File: src/rtl/program_counter_unit_pkg.sv
// Shared constants for the program counter unit: update-op and phase-FSM encodings.
package program_counter_unit_pkg;

  localparam int PC_W = 16;

  typedef enum logic [1:0] {
    PC_NEXT     = 2'b00,
    PC_JUMP_ABS = 2'b01,
    PC_JUMP_REL = 2'b10,
    PC_HOLD     = 2'b11
  } pc_op_e;

  typedef enum logic [1:0] {
    WAIT_F = 2'd0,
    WAIT_D = 2'd1,
    WAIT_E = 2'd2,
    WAIT_C = 2'd3
  } phase_e;

  // Operands captured at EXECUTE and consumed at COMMIT.
  typedef struct packed {
    pc_op_e          op;
    logic            cond;
    logic [PC_W-1:0] target;
  } lat_op_t;

  // Strobe pattern {commit, execute, decode, fetch} that legally advances each state.
  function automatic logic [3:0] phase_strobe(input phase_e s);
    case (s)
      WAIT_F:  phase_strobe = 4'b0001;
      WAIT_D:  phase_strobe = 4'b0010;
      WAIT_E:  phase_strobe = 4'b0100;
      default: phase_strobe = 4'b1000;
    endcase
  endfunction

endpackage

File: src/rtl/program_counter_unit_phase_sequence_checker.sv
// Phase-order tracker: F -> D -> E -> C; flags out-of-order or overlapping strobes (sticky).
module phase_sequence_checker
  import program_counter_unit_pkg::*;
(
  input  logic clk,
  input  logic reset,
  input  logic fetch,
  input  logic decode,
  input  logic execute,
  input  logic commit,
  input  logic stopped,
  output logic exec_ok,
  output logic commit_ok,
  output logic commit_seen,
  output logic seq_err
);

  phase_e     state_q, state_d;
  logic [3:0] strobes;
  logic       err;

  // A stopped decoder is treated as emitting no strobes at all.
  assign strobes     = stopped ? 4'b0000 : {commit, execute, decode, fetch};
  assign commit_seen = strobes[3];

  always_comb begin
    state_d   = state_q;
    exec_ok   = 1'b0;
    commit_ok = 1'b0;
    err       = 1'b0;
    if (strobes != 4'b0000) begin
      if (strobes != phase_strobe(state_q)) begin
        err     = 1'b1;
        state_d = WAIT_F;
      end else begin
        case (state_q)
          WAIT_F:  state_d = WAIT_D;
          WAIT_D:  state_d = WAIT_E;
          WAIT_E:  begin state_d = WAIT_C; exec_ok = 1'b1; end
          default: begin state_d = WAIT_F; commit_ok = 1'b1; end
        endcase
      end
    end
  end

  always_ff @(posedge clk) begin
    if (reset) begin
      state_q <= WAIT_F;
      seq_err <= 1'b0;
    end else begin
      state_q <= state_d;
      if (err) seq_err <= 1'b1;
    end
  end

endmodule

File: src/rtl/program_counter_unit.sv
// Program counter datapath: latches the op at EXECUTE, applies NEXT/jump at COMMIT.
module program_counter_unit
  import program_counter_unit_pkg::*;
#(
  parameter logic [PC_W-1:0] RESET_VECTOR = 16'h0000
) (
  input  logic            clk,
  input  logic            reset,
  input  logic            fetch,
  input  logic            decode,
  input  logic            execute,
  input  logic            commit,
  input  logic            stopped,
  input  logic            pc_enx,
  input  logic [1:0]      pc_op,
  input  logic            cond,
  input  logic [PC_W-1:0] target,
  output logic [PC_W-1:0] pc,
  output logic [PC_W-1:0] link,
  output logic            taken,
  output logic            seq_err
);

  logic            exec_ok, commit_ok, commit_seen;
  lat_op_t         lat;
  logic [PC_W-1:0] pc_inc, pc_jmp, pc_nxt;
  logic            jump;

  phase_sequence_checker u_seq (
    .clk         (clk),
    .reset       (reset),
    .fetch       (fetch),
    .decode      (decode),
    .execute     (execute),
    .commit      (commit),
    .stopped     (stopped),
    .exec_ok     (exec_ok),
    .commit_ok   (commit_ok),
    .commit_seen (commit_seen),
    .seq_err     (seq_err)
  );

  assign pc_inc = pc + 16'd1;

  // A jump with a false condition degrades to NEXT.
  always_comb begin
    jump   = 1'b0;
    pc_jmp = pc_inc;
    case (lat.op)
      PC_JUMP_ABS: begin jump = lat.cond; pc_jmp = lat.target; end
      PC_JUMP_REL: begin jump = lat.cond; pc_jmp = pc + lat.target; end
      default:     ;
    endcase
    pc_nxt = jump ? pc_jmp : pc_inc;
  end

  always_ff @(posedge clk) begin
    if (reset) begin
      pc    <= RESET_VECTOR;
      link  <= '0;
      taken <= 1'b0;
      lat   <= '{op: PC_HOLD, cond: 1'b0, target: '0};
    end else begin
      taken <= 1'b0;
      if (exec_ok) lat <= '{op: pc_op_e'(pc_op), cond: cond, target: target};
      // Consume the op on any commit so a stray repeat cannot re-apply it.
      if (commit_seen) lat.op <= PC_HOLD;
      if (commit_ok && pc_enx && lat.op != PC_HOLD) begin
        pc    <= pc_nxt;
        link  <= pc_inc;
        taken <= jump;
      end
    end
  end

endmodule

File: config.mk
export PLATFORM = asap7
export DESIGN_NAME = program_counter_unit
export DESIGN_NICKNAME = d
export VERILOG_FILES = /design/src/rtl/program_counter_unit_pkg.sv /design/src/rtl/program_counter_unit_phase_sequence_checker.sv /design/src/rtl/program_counter_unit.sv
export SDC_FILE = /design/constraint.sdc
export NUM_CORES = 1
export LEC_CHECK = 0
export ABC_AREA = 1
export BUFFER_PORTS_ARGS = -buffer_cell BUFx3_ASAP7_75t_R
export CAP_MARGIN = 20
export CORE_ASPECT_RATIO = 0.9
export CORE_MARGIN = 1
export CORE_UTILIZATION = 45
export CORNER = TC
export CTS_CLUSTER_DIAMETER = 8
export DETAILED_ROUTE_END_ITERATION = 16
export HOLD_SLACK_MARGIN = 8.0
export PLACE_DENSITY = 0.73
export SKIP_LAST_GASP = 1
export SLEW_MARGIN = 25
export SYNTH_ARGS = -nofsm -noshare
export SYNTH_HDL_FRONTEND = slang
export SYNTH_SLANG_ARGS = --single-unit
export TNS_END_PERCENT = 10
File: constraint.sdc
# times in ps, capacitances in fF
create_clock -name clk -period 320 [get_ports clk]
set_input_delay 64 -clock clk [delete_from_list [all_inputs] [get_ports clk]]
set_output_delay 64 -clock clk [all_outputs]
set_load 5 [all_outputs]
==> summary.txt, run 1 <==
Run status
  • Status: completed

Setup path
  • CP Class: flip-flop to flip-flop
  • CP required: 367 ps
  • Arr. time, crit path: 356 ps
  • Crit start category: flip-flop
  • CP max FO: 5
  • Crit end category: flip-flop

Route
  • Drt total wl: 1180 um
  • WL/cell: 1.79 um
  • Drt initial violations: 69
  • ANT nets after route: 0
  • Pre-Repair DR Iteration Count: 3
  • Remaining DRCs: 0
  • Via count: 4,337
  • DR vias/cell: around 6.6

Global route
  • First-pass GRT wire length: 1940 um
  • Grt total ovfl: 0
  • Number of global-route vias before repair: between 4,000 and 5,000
  • Pin count of the biggest net entering global routing: 28
  • Total GRT Usage: 8.14%

Place
  • Routability congestion estimate: 0.572
  • Placed cell count: 651
  • DP Worst Slack: -2.21 ps
  • DP HPWL: 961 um
  • Port bufs: 60

Final layout
  • Multi-input logic area: 36.9 um^2
  • FF+latch area: between 15 and 20 um^2
  • Share of layout cells above drive strength 1: 38.0%
  • Antenna cells: 0
  • Layout net count: about 610
  • Fillers: roughly 700
  • Final Instance Count excl. Fillers: 659
  • Area growth syn-to-layout: 15.4%

STA
  • Setup violators final: 0
  • Final Skew: 4.80 ps
  • Slew @ Worst Pin: 111 ps
  • RSZ-0062 raised after global routing: true
  • Final Hold Violating Endpoints: 0
  • Min Tclk post-route: 309 ps
  • Final Cycle Share: 96.4%
  • Relative slew slack: around two thirds
  • Slew Limit Fails: 0
  • TNS Setup: 0 ps
  • FMAX: 3240 MHz
  • Setup WS post-layout: between 10 and 15 ps

Floorplan
  • Chip Width: 14.1 um
  • Core area: 131 um^2
  • Io pins: 61
  • Starting Density: 45.7%
  • Area of the die: approximately 180 um^2
  • Die height: 12.9 um
  • Row count: 40

Yosys
  • Syn Inst Count: 508
  • Largest area contributor in the netlist: DFFHQNx1
  • #FFs+latches synth: 55
  • Top-area cell type share of the netlist area: between 20% and 30%
  • Avg Synthesized Cell Area: 0.118 um^2
  • Largest family of logic cells by synthesized area: compound AO/OA/AOI/OAI gates
  • Adder-Cell Fraction of Synth Area: 0%
  • Mapped Area: 59.8 um^2
  • Seq/Total Area, Yosys: between 20% and 30%
  • Syn nets: 535
  • Simple-gate portion of the synthesized area: 23.9%
  • Post-synthesis compound-gate area fraction: 31.4%
  • Post-synth cell types: 39
  • Ys Warns: 1
  • Xor and xnor area share after synthesis: 6.46%
  • Top post-synthesis cells by area: DFFHQNx1 27%, AOI21x1 9.8%, NOR2x1 6.6%

Clock tree
  • Clock tree from TritonCTS: built
  • Clock Latency Late Sink: between 60 and 70 ps
  • Clock Pin Slew Worst Setup and Hold Paths: 32 ps
  • Clock Path Buffers: 2
  • # clock sinks: 55
  • CTS root buffer: BUFx4
  • H-tree levels: 2
  • Cts hold-fix bufs: 0
  • CTS Buf Count: 5

Min path
  • Hold WC Path Type: input port to flip-flop

Power
  • Max IR drop VDD: 2.41 mV
  • Pwr Density: approximately 6000 nW/um^2
  • Total Power: 413 uW
  • Leakage dissipation: 74.6 nW

Flow run
  • Total of max-cap violations: 0
-- worst max-delay path, stage by stage (launching register included) --
cell	delay, ps
DFFHQNx1	81
NOR2x2	27
NAND3x2	26
NOR3x2	29
NAND3x2	30
NOR2x1	22
NAND2x1	19
AND3x1	32
NAND2x1	12
AOI21x1	12
-- path summary, 6_finish.rpt --
check | from | endpoint | slack (ps) | cells past startpoint
min reg2reg | u_seq.seq_err | u_seq.seq_err | 67 | 2
min | pc_op[0] | lat[17] | 21 | 2
max | pc[0] | pc[13] | 11 | 9
max reg2reg | pc[0] | pc[13] | 11 | 9
-- where the power goes --
part | internal [mW] | switching [mW] | leakage [nW] | total, mW
clock network | 0.104 | 0.0707 | 2.34 | 0.174
registers | 0.204 | 0.00146 | 12.1 | 0.205
logic | 0.0167 | 0.0169 | 60.2 | 0.0336
-- Yosys cell counts (all sizes together) --
cell    instances
INV            80
OAI22           3
OA22            1
AND2           27
AND3            7
AO21           39
AO32            2
NAND2          46
DFFHQN         55
NOR3            3
XOR2           21
AO22            1
AOI22           8
BUF            31
OR3             4
OA21           32
AND4            1
NOR2           48
OAI21          24
AOI21          50
AND5            2
OA211          11
XNOR2           3
OR2             5
NAND3           4
-- metrics by stage --
step	area [um^2]	util, %	hold slack (ps)
global route	69.0	52.8	18.2
CTS	69.0	52.8	20.1
finish	69.0	52.8	20.7
detailed placement	67.4	51.6	67.5
floorplan	59.8	-	64.4
global placement	67.4	51.6	66.9
-- placed cells by master, fill, tap and decap left out --
master    count
OR2x2         5
AO21x1       36
OA211x2      11
XOR2x2       20
AO21x2        3
BUFx24        2
NAND2x2       3
BUFx4         5
AO22x1        1
NOR3x1        2
OA22x2        1
DFFHQNx1     54
NAND2x1      43
OR3x1         4
AND4x1        1
BUFx6f        4
DFFHQNx2      1
AND2x2       27
AND5x1        2
BUFx3        90
XOR2x1        1
OA21x2       32
NOR2x2        3
INVx1        75
NOR2x1       45
BUFx10        1
NAND3x1       2
OAI21x1      24
NAND3x2       2
INVx2         1
NOR3x2        1
AOI22x1       8
AND3x4        1
XNOR2x2       3
OAI22x1       3
AND3x1        6
INVx3         4
AOI21x1      50
AO32x1        2
-- cells by family after synthesis --
kind of cell / after synthesis
XOR/XNOR: 24
flip-flops: 55
AO/OA/AOI/OAI: 171
buffers and inverters: 111
AND/OR/NAND/NOR: 147
-- state kept, by name, indices dropped and copies added (netlist names) --
register	flops
lat	19
link	16
pc	16
u_seq.state_q	2
taken	1
u_seq.seq_err	1
-- area by class of cell --
class                      count  share of cell area (%)
clock buffer                   8                    2.30
inverter                      80                    5.26
multi-input combinational    342                    53.5
sequential                    55                    23.3
tap                           80                    3.38
timing repair buffer          94                    12.3
-- routing by layer --
layer | global-route usage (%) | routed length (um) | vias up
M1 | - | - | 1774
M3 | 15.9 | 539 | 226
M4 | 2.65 | 118 | 20
M5 | 1.24 | 15 | 0
M2 | 19.9 | 504 | 2317
M7 | 0 | 0 | -
M6 | 0 | 0 | 0
-- repair_timing --
| action | CTS | global route |
|---|---|---|
| endpoints found under the hold margin | 0 | 0 |
| setup buffers | 0 | 0 |
| setup endpoints to repair | 0 | 2 |
| gates resized for setup | 0 | 1 |
Note: power is estimated with default switching activity, not from simulation.
==> run 2, diff against run 1 <==
--- a/config.mk
+++ b/config.mk
@@ -8,14 +8,17 @@
 export ABC_AREA = 1
 export BUFFER_PORTS_ARGS = -buffer_cell BUFx3_ASAP7_75t_R
 export CAP_MARGIN = 20
-export CORE_ASPECT_RATIO = 0.9
+export CELL_PAD_IN_SITES_DETAIL_PLACEMENT = 1
+export CELL_PAD_IN_SITES_GLOBAL_PLACEMENT = 2
+export CORE_ASPECT_RATIO = 0.7
 export CORE_MARGIN = 1
-export CORE_UTILIZATION = 45
+export CORE_UTILIZATION = 37
 export CORNER = TC
 export CTS_CLUSTER_DIAMETER = 8
 export DETAILED_ROUTE_END_ITERATION = 16
 export HOLD_SLACK_MARGIN = 8.0
-export PLACE_DENSITY = 0.73
+export PLACE_DENSITY = 0.89
+export REMOVE_ABC_BUFFERS = 1
 export SKIP_LAST_GASP = 1
 export SLEW_MARGIN = 25
 export SYNTH_ARGS = -nofsm -noshare
==> summary.txt, run 2 (synthesis gave the netlist of run 1 again) <==
STA
  • Final Cycle Share: between 90% and 100%
  • Final Hold Violating Endpoints: 0
  • Setup violators final: 0
  • Slew Limit Fails: 0
  • RSZ-0062 raised after global routing: true
  • Slew @ Worst Pin: 109 ps
  • Min Tclk post-route: between 300 and 400 ps
  • Final Skew: around 4.6 ps
  • Relative slew slack: 65.8%
  • FMAX: 3200 MHz

Final layout
  • Largest regs: lat x19, link x16, pc x16
  • Leading cell type in the layout, fill and taps excluded: BUFx3
  • Most flop-heavy register: lat
  • Fillers: ~1,100
  • Share of layout cells above drive strength 1: 38.6%
  • Antenna cells: 0
  • Most frequent cells in the layout: 89 x BUFx3, 75 x INVx1, 52 x DFFHQNx1
  • Max FFs per register: 19
  • Area growth syn-to-layout: 14.7%
  • Layout net count: 607
  • Final Core Density: 43.1%
  • Design area: ~69 um^2

Setup path
  • Worst path cell trace: NOR2x1 -> NAND3x2 -> NOR3x2 -> NAND3x2 -> NOR2x1 -> NAND2x1 -> AND3x1 -> NAND2x1 -> AOI21x1
  • FF-to-FF path depth: 9
  • Reg2reg setup slack: about 7.0 ps
  • CP max FO: 5
  • Crit start category: flip-flop
  • R2r startpoint: pc[3]
  • Arr. time, crit path: roughly 360 ps
  • FF-to-FF End: pc[13]
  • CP required: 366 ps
  • Slowest CP cell: DFFHQNx1
  • Crit end category: flip-flop
  • Crit-path max cell delay: 73 ps
  • CP Class: flip-flop to flip-flop

Place
  • Dpl cell area: ~68 um^2
  • DP HPWL: around 1100 um
  • Port bufs: 60
  • Routability congestion estimate: 0.567

Power
  • Leakage dissipation: 74.2 nW
  • Pwr Density: 5150 nW/um^2
  • Max IR drop VDD: 1.51 mV

Floorplan
  • Row count: 39
  • Chip Width: 17.2 um
  • Area of the die: between 200 and 250 um^2
  • Io pins: 61
  • Die height: 12.6 um
  • Core area: approximately 160 um^2
  • Starting Density: 37.5%

Global route
  • Number of global-route vias before repair: around 4,300
  • Total GRT Usage: under 10%
  • Pin count of the biggest net entering global routing: 28
  • First-pass GRT wire length: ~2100 um
  • Grt total ovfl: 0

Min path
  • Hold WC Path Type: input port to flip-flop
  • Hold Crit Start: pc_op[0]
  • Hold Crit Depth: 2
  • Hold EP: lat[17]

Route
  • Via count: around 4,500
  • Drt total wl: about 1300 um
  • M3 wire len: 579 um
  • Drt initial violations: 58
  • Pre-Repair DR Iteration Count: 4
  • ANT nets after route: 0
  • DR vias/cell: just under 7
  • Remaining DRCs: 0
  • Routed wl M4: 99 um
  • M2 Routed Length: 604 um
  • WL/cell: 1.99 um

Clock tree
  • CTS Buf Count: 5
  • # Post-CTS Setup Buffers: 0
  • Clock Latency Late Sink: 61 ps
  • Clock Pin Slew Worst Setup and Hold Paths: 31 ps
  • CTS root buffer: BUFx4
  • Clock Path Buffers: 2
  • Cts hold-fix bufs: 0
  • # clock sinks: 55
  • Clock tree from TritonCTS: built
  • H-tree levels: 2

Flow run
  • Total of max-cap violations: 0

Run status
  • Status: completed
## run 2: final cells by class
type | instances | area, um^2 | area share, %
Sequential cell | 55 | 16.1 | 23.5
Inverter | 80 | 3.63 | 5.29
Timing Repair Buffer | 96 | 8.81 | 12.8
Tap cell | 78 | 2.27 | 3.32
Multi-Input combinational cell | 342 | 36.9 | 53.8
Clock buffer | 8 | 0.860 | 1.25
## run 2: worst max-delay path: cells and delay by family, from the launching register on
family          cells  cell delay, ps
compound gates      1              13
flops               1              73
simple gates        8             207
## run 2: metal layers
| metal | part of all wire, % | GRT usage [%] | vias up |
|---|---|---|---|
| M6 | 0 | 0 | 0 |
| M1 | - | - | 1776 |
| M4 | 7.6 | 2.30 | 34 |
| M2 | 46 | 18.8 | 2484 |
| M3 | 44 | 14.0 | 195 |
| M5 | 2.0 | 1.16 | 0 |
| M7 | 0 | 0 | - |
## run 2: where the power goes
part	internal, mW	switching (mW)
clock network	0.0478	0.0652
logic	0.0172	0.0174
registers	0.204	0.00148
total	0.269	0.0840
## run 2: through the flow
step | worst slack (ps) | std cells | total power, mW | TNS [ps] | hold slack [ps]
after floorplan | -33.1 | 477 | 0.233 | -513 | 58.7
after global placement | 1.46 | 651 | 0.249 | 0 | 67.6
after detailed placement | -6.08 | 651 | 0.249 | -48.4 | 66.8
after CTS | 4.17 | 659 | 0.355 | 0 | 20.9
after global routing | -6.49 | 659 | 0.362 | -6.49 | 18.0
final | 7.02 | 659 | 0.353 | 0 | 22.6
## run 2: how the worst max path moves through the flow
| stage | start | to | slack (ps) | depth (start not counted) |
|---|---|---|---|---|
| floorplan | u_seq.state_q[0] | pc[1] | -33 | 9 |
| global placement | stopped | lat[5] | 1 | 12 |
| detailed placement | stopped | lat[7] | -6 | 12 |
| CTS | u_seq.state_q[0] | lat[9] | 4 | 10 |
| global route | pc[3] | pc[13] | -6 | 9 |
| finish | pc[3] | pc[13] | 7 | 9 |
## run 2: what timing repair did
action	4_1_cts	5_1_grt
endpoints found under the setup margin	0	25
gates resized for setup	0	3
endpoints found under the hold margin	0	0
==> run 3, diff against run 2 <==
--- a/config.mk
+++ b/config.mk
@@ -18,7 +18,6 @@
 export DETAILED_ROUTE_END_ITERATION = 16
 export HOLD_SLACK_MARGIN = 8.0
 export PLACE_DENSITY = 0.89
-export REMOVE_ABC_BUFFERS = 1
 export SKIP_LAST_GASP = 1
 export SLEW_MARGIN = 25
 export SYNTH_ARGS = -nofsm -noshare
==> summary.txt, run 3 (synthesis gave the netlist of run 1 again) <==
Final layout
  • Share of layout cells above drive strength 1: 38.8%
  • Antenna cells: 0
  • Multi-input logic area: 36.9 um^2
  • Most flop-heavy register: lat
  • Leading cell type in the layout, fill and taps excluded: BUFx3
  • Final Core Density: 43.1%
  • FF+latch area: approximately 16 um^2
  • Final Instance Count excl. Fillers: 660
  • Area growth syn-to-layout: 14.7%
  • Fillers: ~1,100
  • Layout net count: 608
  • Max FFs per register: 19
  • Largest regs: lat x19, link x16, pc x16
  • Most frequent cells in the layout: 91 x BUFx3, 75 x INVx1, 52 x DFFHQNx1

Setup path
  • Crit end category: flip-flop
  • CP max FO: 10
  • Arr. time, crit path: ~360 ps
  • CP required: ~370 ps
  • FF-to-FF End: lat[7]
  • Crit start category: flip-flop
  • R2r startpoint: u_seq.state_q[0]
  • FF-to-FF path depth: 10
  • CP Class: flip-flop to flip-flop
  • Reg2reg setup slack: 12 ps

Route
  • Drt total wl: 1330 um
  • Drt initial violations: 43
  • WL/cell: 2.02 um
  • Pre-Repair DR Iteration Count: 2
  • DR vias/cell: 6.66
  • Remaining DRCs: 0
  • Via count: 4,393
  • ANT nets after route: 0

Min path
  • Hold EP: lat[17]
  • Hold Crit Depth: 2
  • Hold WC Path Type: input port to flip-flop
  • Hold Crit Start: pc_op[0]

Place
  • Port bufs: 60
  • DP HPWL: about 1100 um
  • Placed cell count: roughly 650
  • Routability congestion estimate: between 0.5 and 0.6

Global route
  • First-pass GRT wire length: 2170 um
  • Number of global-route vias before repair: between 4,000 and 5,000
  • Pin count of the biggest net entering global routing: 28
  • Grt total ovfl: 0
  • Total GRT Usage: 7.57%

STA
  • FMAX: 3250 MHz
  • Slew Limit Fails: 0
  • Final Hold Violating Endpoints: 0
  • RSZ-0062 raised after global routing: true
  • Final Cycle Share: a little over nine tenths
  • Relative slew slack: 62.6%
  • Min Tclk post-route: 308 ps
  • Final Skew: between 5 and 6 ps
  • TNS Setup: 0 ps
  • Setup violators final: 0
  • Slew @ Worst Pin: roughly 120 ps

Floorplan
  • Row count: 39
  • Chip Width: 17.2 um
  • Io pins: 61
  • Core area: 159 um^2
  • Area of the die: 217 um^2
  • Die height: 12.6 um
  • Starting Density: 37.5%

Clock tree
  • CTS Buf Count: 5
  • Clock Path Buffers: 2
  • CTS root buffer: BUFx4
  • H-tree levels: 2
  • Clock tree from TritonCTS: built
  • Clock Pin Slew Worst Setup and Hold Paths: about 33 ps
  • # clock sinks: between 50 and 60
  • Clock Latency Late Sink: 61 ps

Run status
  • Status: completed

Power
  • Leakage dissipation: roughly 74 nW
  • Pwr Density: 5040 nW/um^2
  • Total Power: 346 uW
  • Max IR drop VDD: ~2.3 mV

Flow run
  • Total of max-cap violations: 0
## run 3: cell types whose count changed in the layout (fill, tap and decap cells not counted)
cell,previous run,this run
BUFx4f,0,1
AO21x2,3,4
BUFx2,2,1
AO21x1,36,35
BUFx10,1,0
INVx5,0,1
BUFx3,89,91
BUFx6f,7,6
## run 3: worst max-delay path by stage
| stage | startpoint | to | slack (ps) | depth (start not counted) |
|---|---|---|---|---|
| after floorplan | u_seq.state_q[1] | pc[2] | 19 | 10 |
| after global placement | stopped | pc[1] | 5 | 12 |
| after detailed placement | stopped | pc[1] | -2 | 12 |
| after CTS | pc[1] | pc[14] | 5 | 10 |
| after global routing | pc[2] | pc[13] | -2 | 9 |
| final | u_seq.state_q[0] | lat[7] | 12 | 10 |
## run 3: metal layers
metal / wire [um] / vias up / track usage, %
M1: - / 1780 / -
M2: 610 / 2397 / 19.5
M3: 599 / 192 / 14.1
M4: 103 / 24 / 2.34
M5: 19 / 0 / 0.862
M6: 0 / 0 / 0
M7: 0 / - / 0
## run 3: report_power, final
| part | leakage, nW | switching, mW | internal, mW | total, mW |
|---|---|---|---|---|
| Combinational | 61.3 | 0.0169 | 0.0165 | 0.0335 |
| Clock | 0.929 | 0.0673 | 0.0394 | 0.107 |
| Sequential | 12.2 | 0.00167 | 0.204 | 0.205 |
| Total | 74.4 | 0.0860 | 0.260 | 0.346 |
## run 3: layout make-up
| cell class | count | share of cell area, % |
|---|---|---|
| inverter | 80 | 5.30 |
| clock inverter | 1 | 0.149 |
| clock buffer | 7 | 1.02 |
| timing repair buffer | 97 | 12.9 |
| sequential | 55 | 23.5 |
| tap | 78 | 3.32 |
| multi-input combinational | 342 | 53.9 |
## run 3: timing repair
| action | in CTS | in global routing |
|---|---|---|
| endpoints found under the setup margin | 1 | 3 |
| setup buffers | 0 | 4 |
| gates resized for setup | 1 | 3 |
| hold buffers | 0 | 0 |
## run 3: critical path, cell delays in order (launching register included)
cell	delay, ps
DFFHQNx2	85
NAND2x2	23
XOR2x1	23
AO21x2	20
NOR2x2	17
INVx3	12
NOR2x2	11
AND3x4	33
BUFx6f	27
AOI21x1	13
OA21x2	26
## run 3: through the flow
step / hold WS, ps / setup slack, ps / area, um^2
after detailed placement: 67.9 / -1.51 / 67.3
after global placement: 67.9 / 5.12 / 67.3
final: 20.1 / 12.5 / 68.6
after floorplan: 64.4 / 18.6 / 59.8
after CTS: 20.4 / 5.10 / 68.2
after global routing: 18.1 / -1.54 / 68.6
